## config.mk

```make
export PLATFORM = asap7
export DESIGN_NAME = ex_operand_stage
export DESIGN_NICKNAME = d
export VERILOG_FILES = /design/src/rtl/ex_operand_stage.sv
export SDC_FILE = /design/constraint.sdc
export NUM_CORES = 1
export LEC_CHECK = 0
export BUFFER_PORTS_ARGS = -buffer_cell BUFx2_ASAP7_75t_R
export CORE_MARGIN = 2
export CORE_UTILIZATION = 43
export CORNER = WC
export DETAILED_ROUTE_END_ITERATION = 12
export GPL_TIMING_DRIVEN = 1
export PLACE_DENSITY = 0.78
export RECOVER_POWER = 25
export SLEW_MARGIN = 20
export SYNTH_ARGS = -nofsm -noshare
export SYNTH_HDL_FRONTEND = slang
export SYNTH_SLANG_ARGS = --single-unit
export TNS_END_PERCENT = 20
```

## constraint.sdc

```tcl
# times in ps, capacitances in fF
create_clock -name clk -period 220 [get_ports clk]
set_input_delay 22 -clock clk [delete_from_list [all_inputs] [get_ports clk]]
set_output_delay 22 -clock clk [all_outputs]
set_load 1 [all_outputs]
```

## src/rtl/ex_operand_stage.sv

```systemverilog
// ID/EX operand stage: holds decoded operands/control, resolves operand forwarding and owns the Z/C flags.
// Optional feature macro: EX_FORWARD_EN (EX/MEM and MEM/WB forwarding plus stall refresh).
module ex_operand_stage #(
  parameter int unsigned WIDTH = 8
) (
  input  logic             clk,
  input  logic             rst,
  input  logic             stall,
  input  logic             flush,
  input  logic             id_valid,
  input  logic [WIDTH-1:0] id_rs_data,
  input  logic [WIDTH-1:0] id_rt_data,
  input  logic             id_use_imm,
  input  logic [2:0]       id_rs,
  input  logic [2:0]       id_rt,
  input  logic [2:0]       id_rd,
  input  logic [7:0]       id_ctrl,
  input  logic [2:0]       mem_rd,
  input  logic             mem_we,
  input  logic [WIDTH-1:0] mem_result,
  input  logic [2:0]       wb_rd,
  input  logic             wb_we,
  input  logic [WIDTH-1:0] wb_result,
  input  logic             alu_zero,
  input  logic             alu_carry_out,
  output logic [WIDTH-1:0] ex_A,
  output logic [WIDTH-1:0] ex_B,
  output logic [7:0]       ex_ctrl,
  output logic [2:0]       ex_rd,
  output logic             ex_valid,
  output logic             carry_in,
  output logic             flag_z,
  output logic             flag_c
);

  localparam int unsigned REG_W   = 3;
  localparam int unsigned CTRL_W  = 8;
  localparam int unsigned UPD_BIT = 5;

  logic              valid_q,   valid_d;
  logic [WIDTH-1:0]  rs_data_q, rs_data_d;
  logic [WIDTH-1:0]  rt_data_q, rt_data_d;
  logic              use_imm_q, use_imm_d;
  logic [REG_W-1:0]  rs_q,      rs_d;
  logic [REG_W-1:0]  rt_q,      rt_d;
  logic [REG_W-1:0]  rd_q,      rd_d;
  logic [CTRL_W-1:0] ctrl_q,    ctrl_d;
  logic              flag_z_q,  flag_z_d;
  logic              flag_c_q,  flag_c_d;

  logic [WIDTH-1:0]  opa;
  logic [WIDTH-1:0]  opb;

  // Operand resolution: r0 reads zero, an immediate B bypasses forwarding.
  always_comb begin
    opa = rs_data_q;
    opb = rt_data_q;
`ifdef EX_FORWARD_EN
    if (mem_we && (mem_rd == rs_q) && (mem_rd != REG_W'(0))) begin
      opa = mem_result;
    end else if (wb_we && (wb_rd == rs_q)) begin
      opa = wb_result;
    end
    if (!use_imm_q) begin
      if (mem_we && (mem_rd == rt_q) && (mem_rd != REG_W'(0))) begin
        opb = mem_result;
      end else if (wb_we && (wb_rd == rt_q)) begin
        opb = wb_result;
      end
    end
`endif
    if (rs_q == REG_W'(0)) begin
      opa = WIDTH'(0);
    end
    if (!use_imm_q && (rt_q == REG_W'(0))) begin
      opb = WIDTH'(0);
    end
  end

`ifndef EX_FORWARD_EN
  logic unused_fwd_inputs;
  assign unused_fwd_inputs = ^{mem_rd, mem_we, mem_result, wb_rd, wb_we, wb_result};
`endif

  // Next-state: flush beats stall beats capture; flags commit independently of flush.
  always_comb begin
    valid_d   = valid_q;
    rs_data_d = rs_data_q;
    rt_data_d = rt_data_q;
    use_imm_d = use_imm_q;
    rs_d      = rs_q;
    rt_d      = rt_q;
    rd_d      = rd_q;
    ctrl_d    = ctrl_q;
    flag_z_d  = flag_z_q;
    flag_c_d  = flag_c_q;

    if (flush) begin
      valid_d   = 1'b0;
      rs_data_d = WIDTH'(0);
      rt_data_d = WIDTH'(0);
      use_imm_d = 1'b0;
      rs_d      = REG_W'(0);
      rt_d      = REG_W'(0);
      rd_d      = REG_W'(0);
      ctrl_d    = CTRL_W'(0);
    end else if (stall) begin
`ifdef EX_FORWARD_EN
      // Latch retiring write-backs so they survive the stall.
      rs_data_d = opa;
      rt_data_d = opb;
`endif
    end else begin
      valid_d   = id_valid;
      rs_data_d = id_rs_data;
      rt_data_d = id_rt_data;
      use_imm_d = id_use_imm;
      rs_d      = id_rs;
      rt_d      = id_rt;
      rd_d      = id_rd;
      ctrl_d    = id_valid ? id_ctrl : CTRL_W'(0);
    end

    if (valid_q && ctrl_q[UPD_BIT] && !stall) begin
      flag_z_d = alu_zero;
      flag_c_d = alu_carry_out;
    end
  end

  always_ff @(posedge clk) begin
    if (rst) begin
      valid_q   <= 1'b0;
      rs_data_q <= WIDTH'(0);
      rt_data_q <= WIDTH'(0);
      use_imm_q <= 1'b0;
      rs_q      <= REG_W'(0);
      rt_q      <= REG_W'(0);
      rd_q      <= REG_W'(0);
      ctrl_q    <= CTRL_W'(0);
      flag_z_q  <= 1'b0;
      flag_c_q  <= 1'b0;
    end else begin
      valid_q   <= valid_d;
      rs_data_q <= rs_data_d;
      rt_data_q <= rt_data_d;
      use_imm_q <= use_imm_d;
      rs_q      <= rs_d;
      rt_q      <= rt_d;
      rd_q      <= rd_d;
      ctrl_q    <= ctrl_d;
      flag_z_q  <= flag_z_d;
      flag_c_q  <= flag_c_d;
    end
  end

  assign ex_A     = opa;
  assign ex_B     = opb;
  assign ex_ctrl  = ctrl_q;
  assign ex_rd    = rd_q;
  assign ex_valid = valid_q;
  assign flag_z   = flag_z_q;
  assign flag_c   = flag_c_q;
  assign carry_in = flag_c_q;

endmodule

```

==> reports/results.ini, run 1 <==
[sta]
fin_setup_tns_ps = -2066
rsz0062_at_grt = yes
slew_headroom_pct = 77.4
hold_viol = 0
worst_pin_slew_ps = 72.5
slew_violations = 0
fin_crit_sh_pct = 152
skew_ps = 0.237
setup_slack_ps = -114
fin_crit_ps = 334
setup_viol = 35
clock.fmax_mhz = 2990

[synth]
yosys-top-cells-count = 37 x DFFHQNx1, 28 x OA211x2, 24 x NAND2x1, 20 x BUFx3, 18 x NOR2x1
ys_top_cells_by_area = DFFHQNx1 42%, OA211x2 13%, NAND2x1 8.3%
ys_seq_elements = 37
post_synth.cell_area_avg_um2 = 0.129
yosysMostFrequentCell = DFFHQNx1
ys_warn_count = 1
post-synth-top-area-cell = DFFHQNx1
ys_types = 15
synthCells = 197
syn_area_um2 = 25.4
ys.flop_type = DFFHQNx1
seq_area_frac_synth_pct = 42.4
ys_async_sr_fraction_pct = 0
yosysTopAreaCellShare_pct = 42.4
synth_fp_nets = 262

[critical_path]
path_class = reg -> out
rr_worst_depth = 3
end_kind = output port
worstSetupStartpointType = flip-flop
worst-r2r-setup-slack_ps = -14
cp_max_fo = 8
worstPathArrival_ps = 312
crit_required_ps = 198

[global_routing]
grt_pass1_wl_um = 889
grt_max_degree = 33
grt_pass1_vias = 1782
grt_usage_pct = 5.02
overflow = 0

[place]
place.gp.congestion = 0.522
place_hpwl_um = 412
port-buffer-count = 71
dp_worst_setup_slack_ps = -20.9

[route]
drtAntennaViolNets = 0
firstDrtPassIters = 4
drc_errors = 0
wl_per_cell_um = 1.64
vias = 1863
first_iter_violations = 65
via_per_inst = 5.45
wirelength_um = 561

[power_and_ir_drop]
seq_power_share_pct = 54.6
combPwrFrac_pct = 18.8
p_leak_nw = 466
clkPwrFrac_pct = 26.6
p_int_mw = 0.225
sw_frac_of_total_pct = 25.5
power_density_nw_per_um2 = 9010
vdd_drop_max_uv = 2800
power_switching_mw = 0.0773

[clocking]
cts.htree.levels = 2
numCtsBuffers = 5
cts.sinks = 37
clk_pin_slew_worst_paths_ps = 54
clk_path_buf_depth = 2
cts_tree = done
ctsRootBufferMaster = BUFx2
clk_latency_ps = 78

[run_status]
violations = setup timing
status = finished with violations

[worst_hold_path]
min_path_cells = 3
min_path_type = in -> reg

[finish]
nFillCells = 289
fin_nets = 352
syn_to_final_growth_pct = 32.2
drive_gt1_share_pct = 63.5
register_area_um2 = 10.8
multi_input_comb_area_um2 = 9.97
diodes = 0

[floorplanning]
ioPinCount = 96
rows = 27
die_height_um = 11.7
initial_utilization_pct = 45.8
dieArea_um2 = 137
die_w_um = 11.7
coreArea_um2 = 55.5

[run]
maxCapViolations = 0

## metal layers
layer  track usage (%)  share of wire (%)  vias to the layer above  routed length [um]
M1                   -                  -                      790                   -
M2                9.62                 35                      906                 199
M3                9.17                 43                      130                 239
M4                3.77                 14                       37                  81
M5                2.28                7.3                        0                  41
M6                   0                  0                        0                   0
M7                   0                  0                        -                   0
## area by class of cell
type	count	area share, %
clock buffers	7	1.65
clock inverters	1	0.217
inverters	16	2.12
multi-input cells	103	29.6
flip-flops and latches	37	32.1
well taps	54	4.68
repair buffers	124	29.6
## kinds of logic after synthesis
kind of cell | Yosys count | synth area share [%]
AOI/OAI and AO/OA | 37 | 16.4
buffers and inverters | 57 | 18.4
and+or+nand+nor | 66 | 22.8
DFF | 37 | 42.4
## state kept, by name, summed over array words and instances (netlist names)
| register | count |
|---|---|
| ex_valid | 1 |
| rs_q | 3 |
| rs_data_q | 8 |
| carry_in | 1 |
| rt_q | 3 |
| ex_ctrl | 8 |
| flag_z | 1 |
| rt_data_q | 8 |
| ex_rd | 3 |
| use_imm_q | 1 |
## timing repair
item                                   in CTS  in global routing
resized for setup                          32                  1
setup endpoints to repair                  33                 34
setup buffers                               1                  1
pin swaps                                   2                  1
endpoints found under the hold margin      33                  0
hold buffers                               34                  0
## metrics by stage
step                hold WS (ps)  utilization (%)  area (um^2)  power (mW)  cells
CTS                         7.65             60.4         33.5       0.305    341
global route                2.49             60.6         33.6       0.314    342
finish                      10.4             60.6         33.6       0.303    342
floorplan                   58.6                -         25.4       0.208    197
detailed placement          77.8             53.9         29.9       0.220    298
global placement            77.7             53.9         29.9       0.219    298
## placed cells by master (no fill, tap or decap)
cell      Yosys  final
BUFx6f        7      6
INVx2         0      1
AND2x2        9      9
INVx3         0      1
OA21x2        9      9
BUFx4f        0      1
OA211x2      28     28
OR3x1         1      1
BUFx3        20     33
AND4x1        1      1
OR2x2         4      4
BUFx2        13     91
DFFHQNx1     37     37
NAND2x1      24     24
NOR2x1       18     18
AND3x1        9      9
INVx1        16     15
## critical path, cell delays in order (launching register included)
cell and delay [ps]:
DFFHQNx1 93, AND4x1 56, BUFx6f 37, NOR2x1 18, BUFx3 31
## worst paths after layout
kind | to | startpoint
worst max-delay path | ex_B[2] | rt_q[0]
worst min-delay path | carry_in | alu_carry_out
worst max register to register | carry_in | ex_valid
worst min register to register | ex_rd[1] | ex_rd[1]
## power by group through the flow
stage	registers [mW]	clock network, mW	logic, mW
6_report	0.165	0.0807	0.0570
5_1_grt	0.166	0.0876	0.0601
2_1_floorplan	0.172	0	0.0361
3_3_place_gp	0.172	0	0.0470
3_5_place_dp	0.172	0	0.0473
4_1_cts	0.165	0.0830	0.0569
(Power assumes the default switching activity.)
==> inputs of run 2 (changes only) <==
--- a/config.mk
+++ b/config.mk
@@ -6,12 +6,14 @@
 export NUM_CORES = 1
 export LEC_CHECK = 0
 export BUFFER_PORTS_ARGS = -buffer_cell BUFx2_ASAP7_75t_R
+export CELL_PAD_IN_SITES_DETAIL_PLACEMENT = 0
+export CELL_PAD_IN_SITES_GLOBAL_PLACEMENT = 1
 export CORE_MARGIN = 2
-export CORE_UTILIZATION = 43
+export CORE_UTILIZATION = 32
 export CORNER = WC
 export DETAILED_ROUTE_END_ITERATION = 12
 export GPL_TIMING_DRIVEN = 1
-export PLACE_DENSITY = 0.78
+export PLACE_DENSITY_LB_ADDON = 0.1
 export RECOVER_POWER = 25
 export SLEW_MARGIN = 20
 export SYNTH_ARGS = -nofsm -noshare
==> run 2 against run 1 <==
Compared with the run above:
- the run still ends with setup timing unresolved
- final area increased by 1.6%
- clock skew is essentially flat
- maximum frequency is 0.56% lower
- highest routed layer unchanged
- count of clock-buffer cells in the layout rose by 1
- total power increased by 5.9%
- die area up 22%
- critical path type unchanged
- cell count rose by 2.9%
- worst setup slack got worse by 1.9 ps
- flip-flop and latch count unchanged
==> reports/results.ini, run 2 (synthesis gave the netlist of run 1 again) <==
[critical_path]
timing.rr.start = ex_ctrl[5]
cp_max_fo = 3
crit_required_ps = 198
rr_worst_depth = 3
worstPathArrival_ps = 314
worstSetupStartpointType = flip-flop
end_kind = output port
r2r-end = flag_z
path_class = reg -> out
worst-r2r-setup-slack_ps = -12

[finish]
diodes = 0
fin_nets = 352
syn_to_final_growth_pct = 34.4
post-route-util_pct = 44.7
drive_gt1_share_pct = 63.9
final_cell_mix = 88 x BUFx2, 37 x DFFHQNx1, 35 x BUFx3
layout_commonest_cell = BUFx2
final_cell_count_no_fill = 352

[floorplanning]
dieArea_um2 = 167
die_height_um = 12.9
die_w_um = 12.9
ioPinCount = 96
initial_utilization_pct = 33.3
rows = 32
coreArea_um2 = 76.5

[place]
place.gp.congestion = 0.511
port-buffer-count = 71
place_hpwl_um = 446
dp_cells = 309

[clocking]
ctsRootBufferMaster = BUFx2
clk_latency_ps = 78
clk_path_buf_depth = 2
cts.sinks = 37
cts.htree.levels = 2
numCtsBuffers = 5
cts_tree = done
clk_pin_slew_worst_paths_ps = 56

[route]
wirelength_um = 561
vias = 1853
wl_per_cell_um = 1.59
first_iter_violations = 28
firstDrtPassIters = 2
drc_errors = 0
via_per_inst = 5.26
drtAntennaViolNets = 0

[sta]
fin_crit_sh_pct = 153
slew_headroom_pct = 80.0
worst_pin_slew_ps = 64.0
skew_ps = 0.244
slew_violations = 0
clock.fmax_mhz = 2970
rsz0062_at_grt = yes
setup_slack_ps = -116
setup_viol = 33
hold_viol = 0
fin_crit_ps = 336

[worst_hold_path]
min_path_cells = 3
min_path_type = in -> reg
min_from = id_valid
min_to = ex_ctrl[3]

[global_routing]
grt_pass1_vias = 1843
grt_usage_pct = 4.21
overflow = 0
grt_pass1_wl_um = 899
grt_max_degree = 29

[power_and_ir_drop]
p_leak_nw = 472
power_density_nw_per_um2 = 9390
vdd_drop_max_uv = 2370

[run_status]
violations = setup timing
status = finished with violations

[run]
maxCapViolations = 0

## run 2: cell types whose count changed in the layout (fill, tap and decap cells not counted)
| cell | delta |
|---|---|
| INVx3 | -1 |
| BUFx3 | +2 |
| NOR2x1 | -1 |
| BUFx2 | -3 |
| BUFx10 | +1 |
| NOR2x2 | +1 |
| BUFx4f | +1 |
## run 2: worst max path at each step
stage / depth (start not counted) / endpoint / startpoint / slack, ps
3_3_place_gp: 4 / ex_B[5] / use_imm_q / -24
5_1_grt: 4 / ex_B[0] / rt_q[0] / -134
4_1_cts: 4 / ex_B[2] / rt_q[2] / -123
3_5_place_dp: 4 / ex_B[1] / use_imm_q / -25
6_report: 4 / ex_B[0] / rt_q[2] / -116
2_1_floorplan: 4 / carry_in / ex_valid / -27
## run 2: final cells by class
cell class                 instances  area (um^2)
fill                             428         42.3
sequential                        37         10.8
multi-input combinational        103         10.0
timing repair buffer             124         9.99
tap                               64         1.87
clock buffer                       8        0.802
inverter                          16        0.714
## run 2: critical path, stage by stage (launching register included)
cell	delay [ps]
DFFHQNx1	91
AND4x1	59
BUFx3	38
NOR2x1	16
BUFx3	31
## run 2: timing repair
action / in CTS / in global routing
setup endpoints to repair: 33 / 33
setup buffers: 0 / 1
hold buffers: 34 / 0
pin swaps: 1 / 2
resized for setup: 32 / 1
endpoints found under the hold margin: 33 / 0
## run 2: metal layers
metal | up-vias | wire [um] | global-route usage (%)
M1 | 790 | - | -
M2 | 920 | 214 | 8.16
M3 | 97 | 239 | 7.69
M4 | 46 | 49 | 2.34
M5 | 0 | 58 | 2.65
M6 | 0 | 0 | 0
M7 | - | 0 | 0
## run 2: per-stage QoR
| stage | hold slack, ps | TNS [ps] | cell area (um^2) | power [mW] | worst slack [ps] |
|---|---|---|---|---|---|
| floorplan | 58.6 | -70.6 | 25.4 | 0.208 | -26.6 |
| global placement | 77.6 | -280 | 30.3 | 0.221 | -24.1 |
| detailed placement | 77.9 | -306 | 30.3 | 0.221 | -25.3 |
| CTS | 6.14 | -2235 | 34.1 | 0.325 | -123 |
| global route | 1.70 | -2590 | 34.2 | 0.333 | -134 |
| finish | 8.92 | -2078 | 34.2 | 0.321 | -116 |
## run 2: power by group
group / total, mW / leakage (nW) / internal (mW) / switching (mW)
combinational: 0.0577 / 361 / 0.0344 / 0.0229
clock: 0.0980 / 12.7 / 0.0459 / 0.0521
sequential: 0.165 / 97.6 / 0.162 / 0.00343
total: 0.321 / 472 / 0.242 / 0.0784
==> inputs of run 3 (changes only) <==
--- a/config.mk
+++ b/config.mk
@@ -15,7 +15,8 @@
 export GPL_TIMING_DRIVEN = 1
 export PLACE_DENSITY_LB_ADDON = 0.1
 export RECOVER_POWER = 25
-export SLEW_MARGIN = 20
+export SETUP_SLACK_MARGIN = 2.0
+export SKIP_CTS_REPAIR_TIMING = 1
 export SYNTH_ARGS = -nofsm -noshare
 export SYNTH_HDL_FRONTEND = slang
 export SYNTH_SLANG_ARGS = --single-unit
==> run 3 against run 2 <==
Compared with the run above:
- the flow still finishes with violations (setup timing)
- final area shrank 0.21%
- core utilization shrank 0.095 points
- critical path depth is the same
- clock power is essentially flat
- largest power group unchanged
==> reports/results.ini, run 3 (synthesis gave the netlist of run 1 again) <==
[place]
port-buffer-count = 71
dp_cells = 309
place.gp.congestion = 0.511
place_hpwl_um = 446
dp_worst_setup_slack_ps = -25.3

[finish]
final_cell_mix = 89 x BUFx2, 37 x DFFHQNx1, 34 x BUFx3
syn_to_final_growth_pct = 34.1
drive_gt1_share_pct = 63.5
diodes = 0
fin_nets = 352
post-route-util_pct = 44.6
final_cell_count_no_fill = 352
layout_commonest_cell = BUFx2

[clocking]
clk_latency_ps = 78
ctsRootBufferMaster = BUFx2
clk_path_buf_depth = 2
cts.sinks = 37
cts_tree = done
cts.htree.levels = 2
numCtsBuffers = 5
clk_pin_slew_worst_paths_ps = 56

[floorplanning]
rows = 32
die_height_um = 12.9
initial_utilization_pct = 33.3
die_w_um = 12.9
ioPinCount = 96
dieArea_um2 = 167
coreArea_um2 = 76.5

[critical_path]
end_kind = output port
path_cells = AND4x1 > BUFx3 > NOR2x1 > BUFx3
crit_required_ps = 198
cp_max_fo = 3
cpMostUsedCell = BUFx3
path_class = reg -> out
max_stage_delay_ps = 91
worstSetupStartpointType = flip-flop
critPathBufInv = 2
worstPathArrival_ps = 315
cp_top_family = flip-flops
slowest_stage = DFFHQNx1

[route]
drtAntennaViolNets = 0
wirelength_um = 566
vias = 1856
drc_errors = 0
wl_per_cell_um = 1.61
first_iter_violations = 35
firstDrtPassIters = 3
via_per_inst = 5.27

[run]
maxCapViolations = 0

[sta]
setup_viol = 33
fin_crit_sh_pct = 153
clock.fmax_mhz = 2970
skew_ps = 0.244
fin_setup_tns_ps = -2070
slew_violations = 0
hold_viol = 0
setup_slack_ps = -117
rsz0062_at_grt = yes
worst_pin_slew_ps = 65.5
slew_headroom_pct = 79.5
fin_crit_ps = 337

[global_routing]
grt_usage_pct = 4.08
grt_pass1_wl_um = 853
overflow = 0
grt_max_degree = 29
grt_pass1_vias = 1697

[run_status]
status = finished with violations
violations = setup timing

[power_and_ir_drop]
vdd_drop_max_uv = 2370
clkPwrFrac_pct = 30.6
p_int_mw = 0.242
power_switching_mw = 0.0783
p_leak_nw = 470
power_density_nw_per_um2 = 9410
seq_power_share_pct = 51.5
combPwrFrac_pct = 17.9
sw_frac_of_total_pct = 24.4

[worst_hold_path]
min_path_type = in -> reg

==> run 3: cell count changes in the layout (fill, tap and decap cells not counted) <==
cell and delta:
NOR2x2 -1, BUFx3 -1, BUFx2 +1, NOR2x1 +1
==> run 3: layer usage <==
metal  vias up  GRT usage, %  wire length [um]
M1         790             -                 -
M2         922          7.79               209
M3          96          7.25               243
M4          48          2.65                56
M5           0          2.60                56
M6           0             0                 0
M7           -             0                 0
==> run 3: final timing paths <==
| kind | start | endpoint | slack [ps] | cells after the start |
|---|---|---|---|---|
| max | rt_q[2] | ex_B[0] | -117 | 4 |
| min | id_rt_data[1] | rt_data_q[1] | 9 | 3 |
| max reg2reg | ex_ctrl[5] | flag_z | -12 | 3 |
| min reg2reg | ex_rd[1] | ex_rd[1] | 114 | 2 |
==> run 3: metrics by stage <==
stage | power, mW | instance area [um^2] | hold slack, ps
2_1_floorplan | 0.208 | 25.4 | 58.6
3_3_place_gp | 0.221 | 30.3 | 77.6
3_5_place_dp | 0.221 | 30.3 | 77.9
4_1_cts | 0.316 | 31.1 | -20.4
5_1_grt | 0.333 | 34.1 | 1.70
6_report | 0.321 | 34.1 | 8.97
==> run 3: worst reg2reg max path, stage delays in order, from the launching register on <==
cell and delay, ps:
DFFHQNx1 91, OR3x1 65, NAND2x1 21, OA211x2 41
==> run 3: area by class of cell <==
class | instances | area [um^2]
inverters | 16 | 0.714
multi-input cells | 103 | 9.97
flip-flops and latches | 37 | 10.8
fillers | 430 | 42.4
well taps | 64 | 1.87
repair buffers | 124 | 9.97
clock buffers | 8 | 0.802
==> run 3: power groups by stage <==
| stage | clock, mW | combinational [mW] | sequential (mW) |
|---|---|---|---|
| floorplan | 0 | 0.0361 | 0.172 |
| detailed placement | 0 | 0.0489 | 0.172 |
| global placement | 0 | 0.0490 | 0.172 |
| CTS | 0.101 | 0.0491 | 0.166 |
| global route | 0.106 | 0.0611 | 0.166 |
| finish | 0.0981 | 0.0574 | 0.165 |
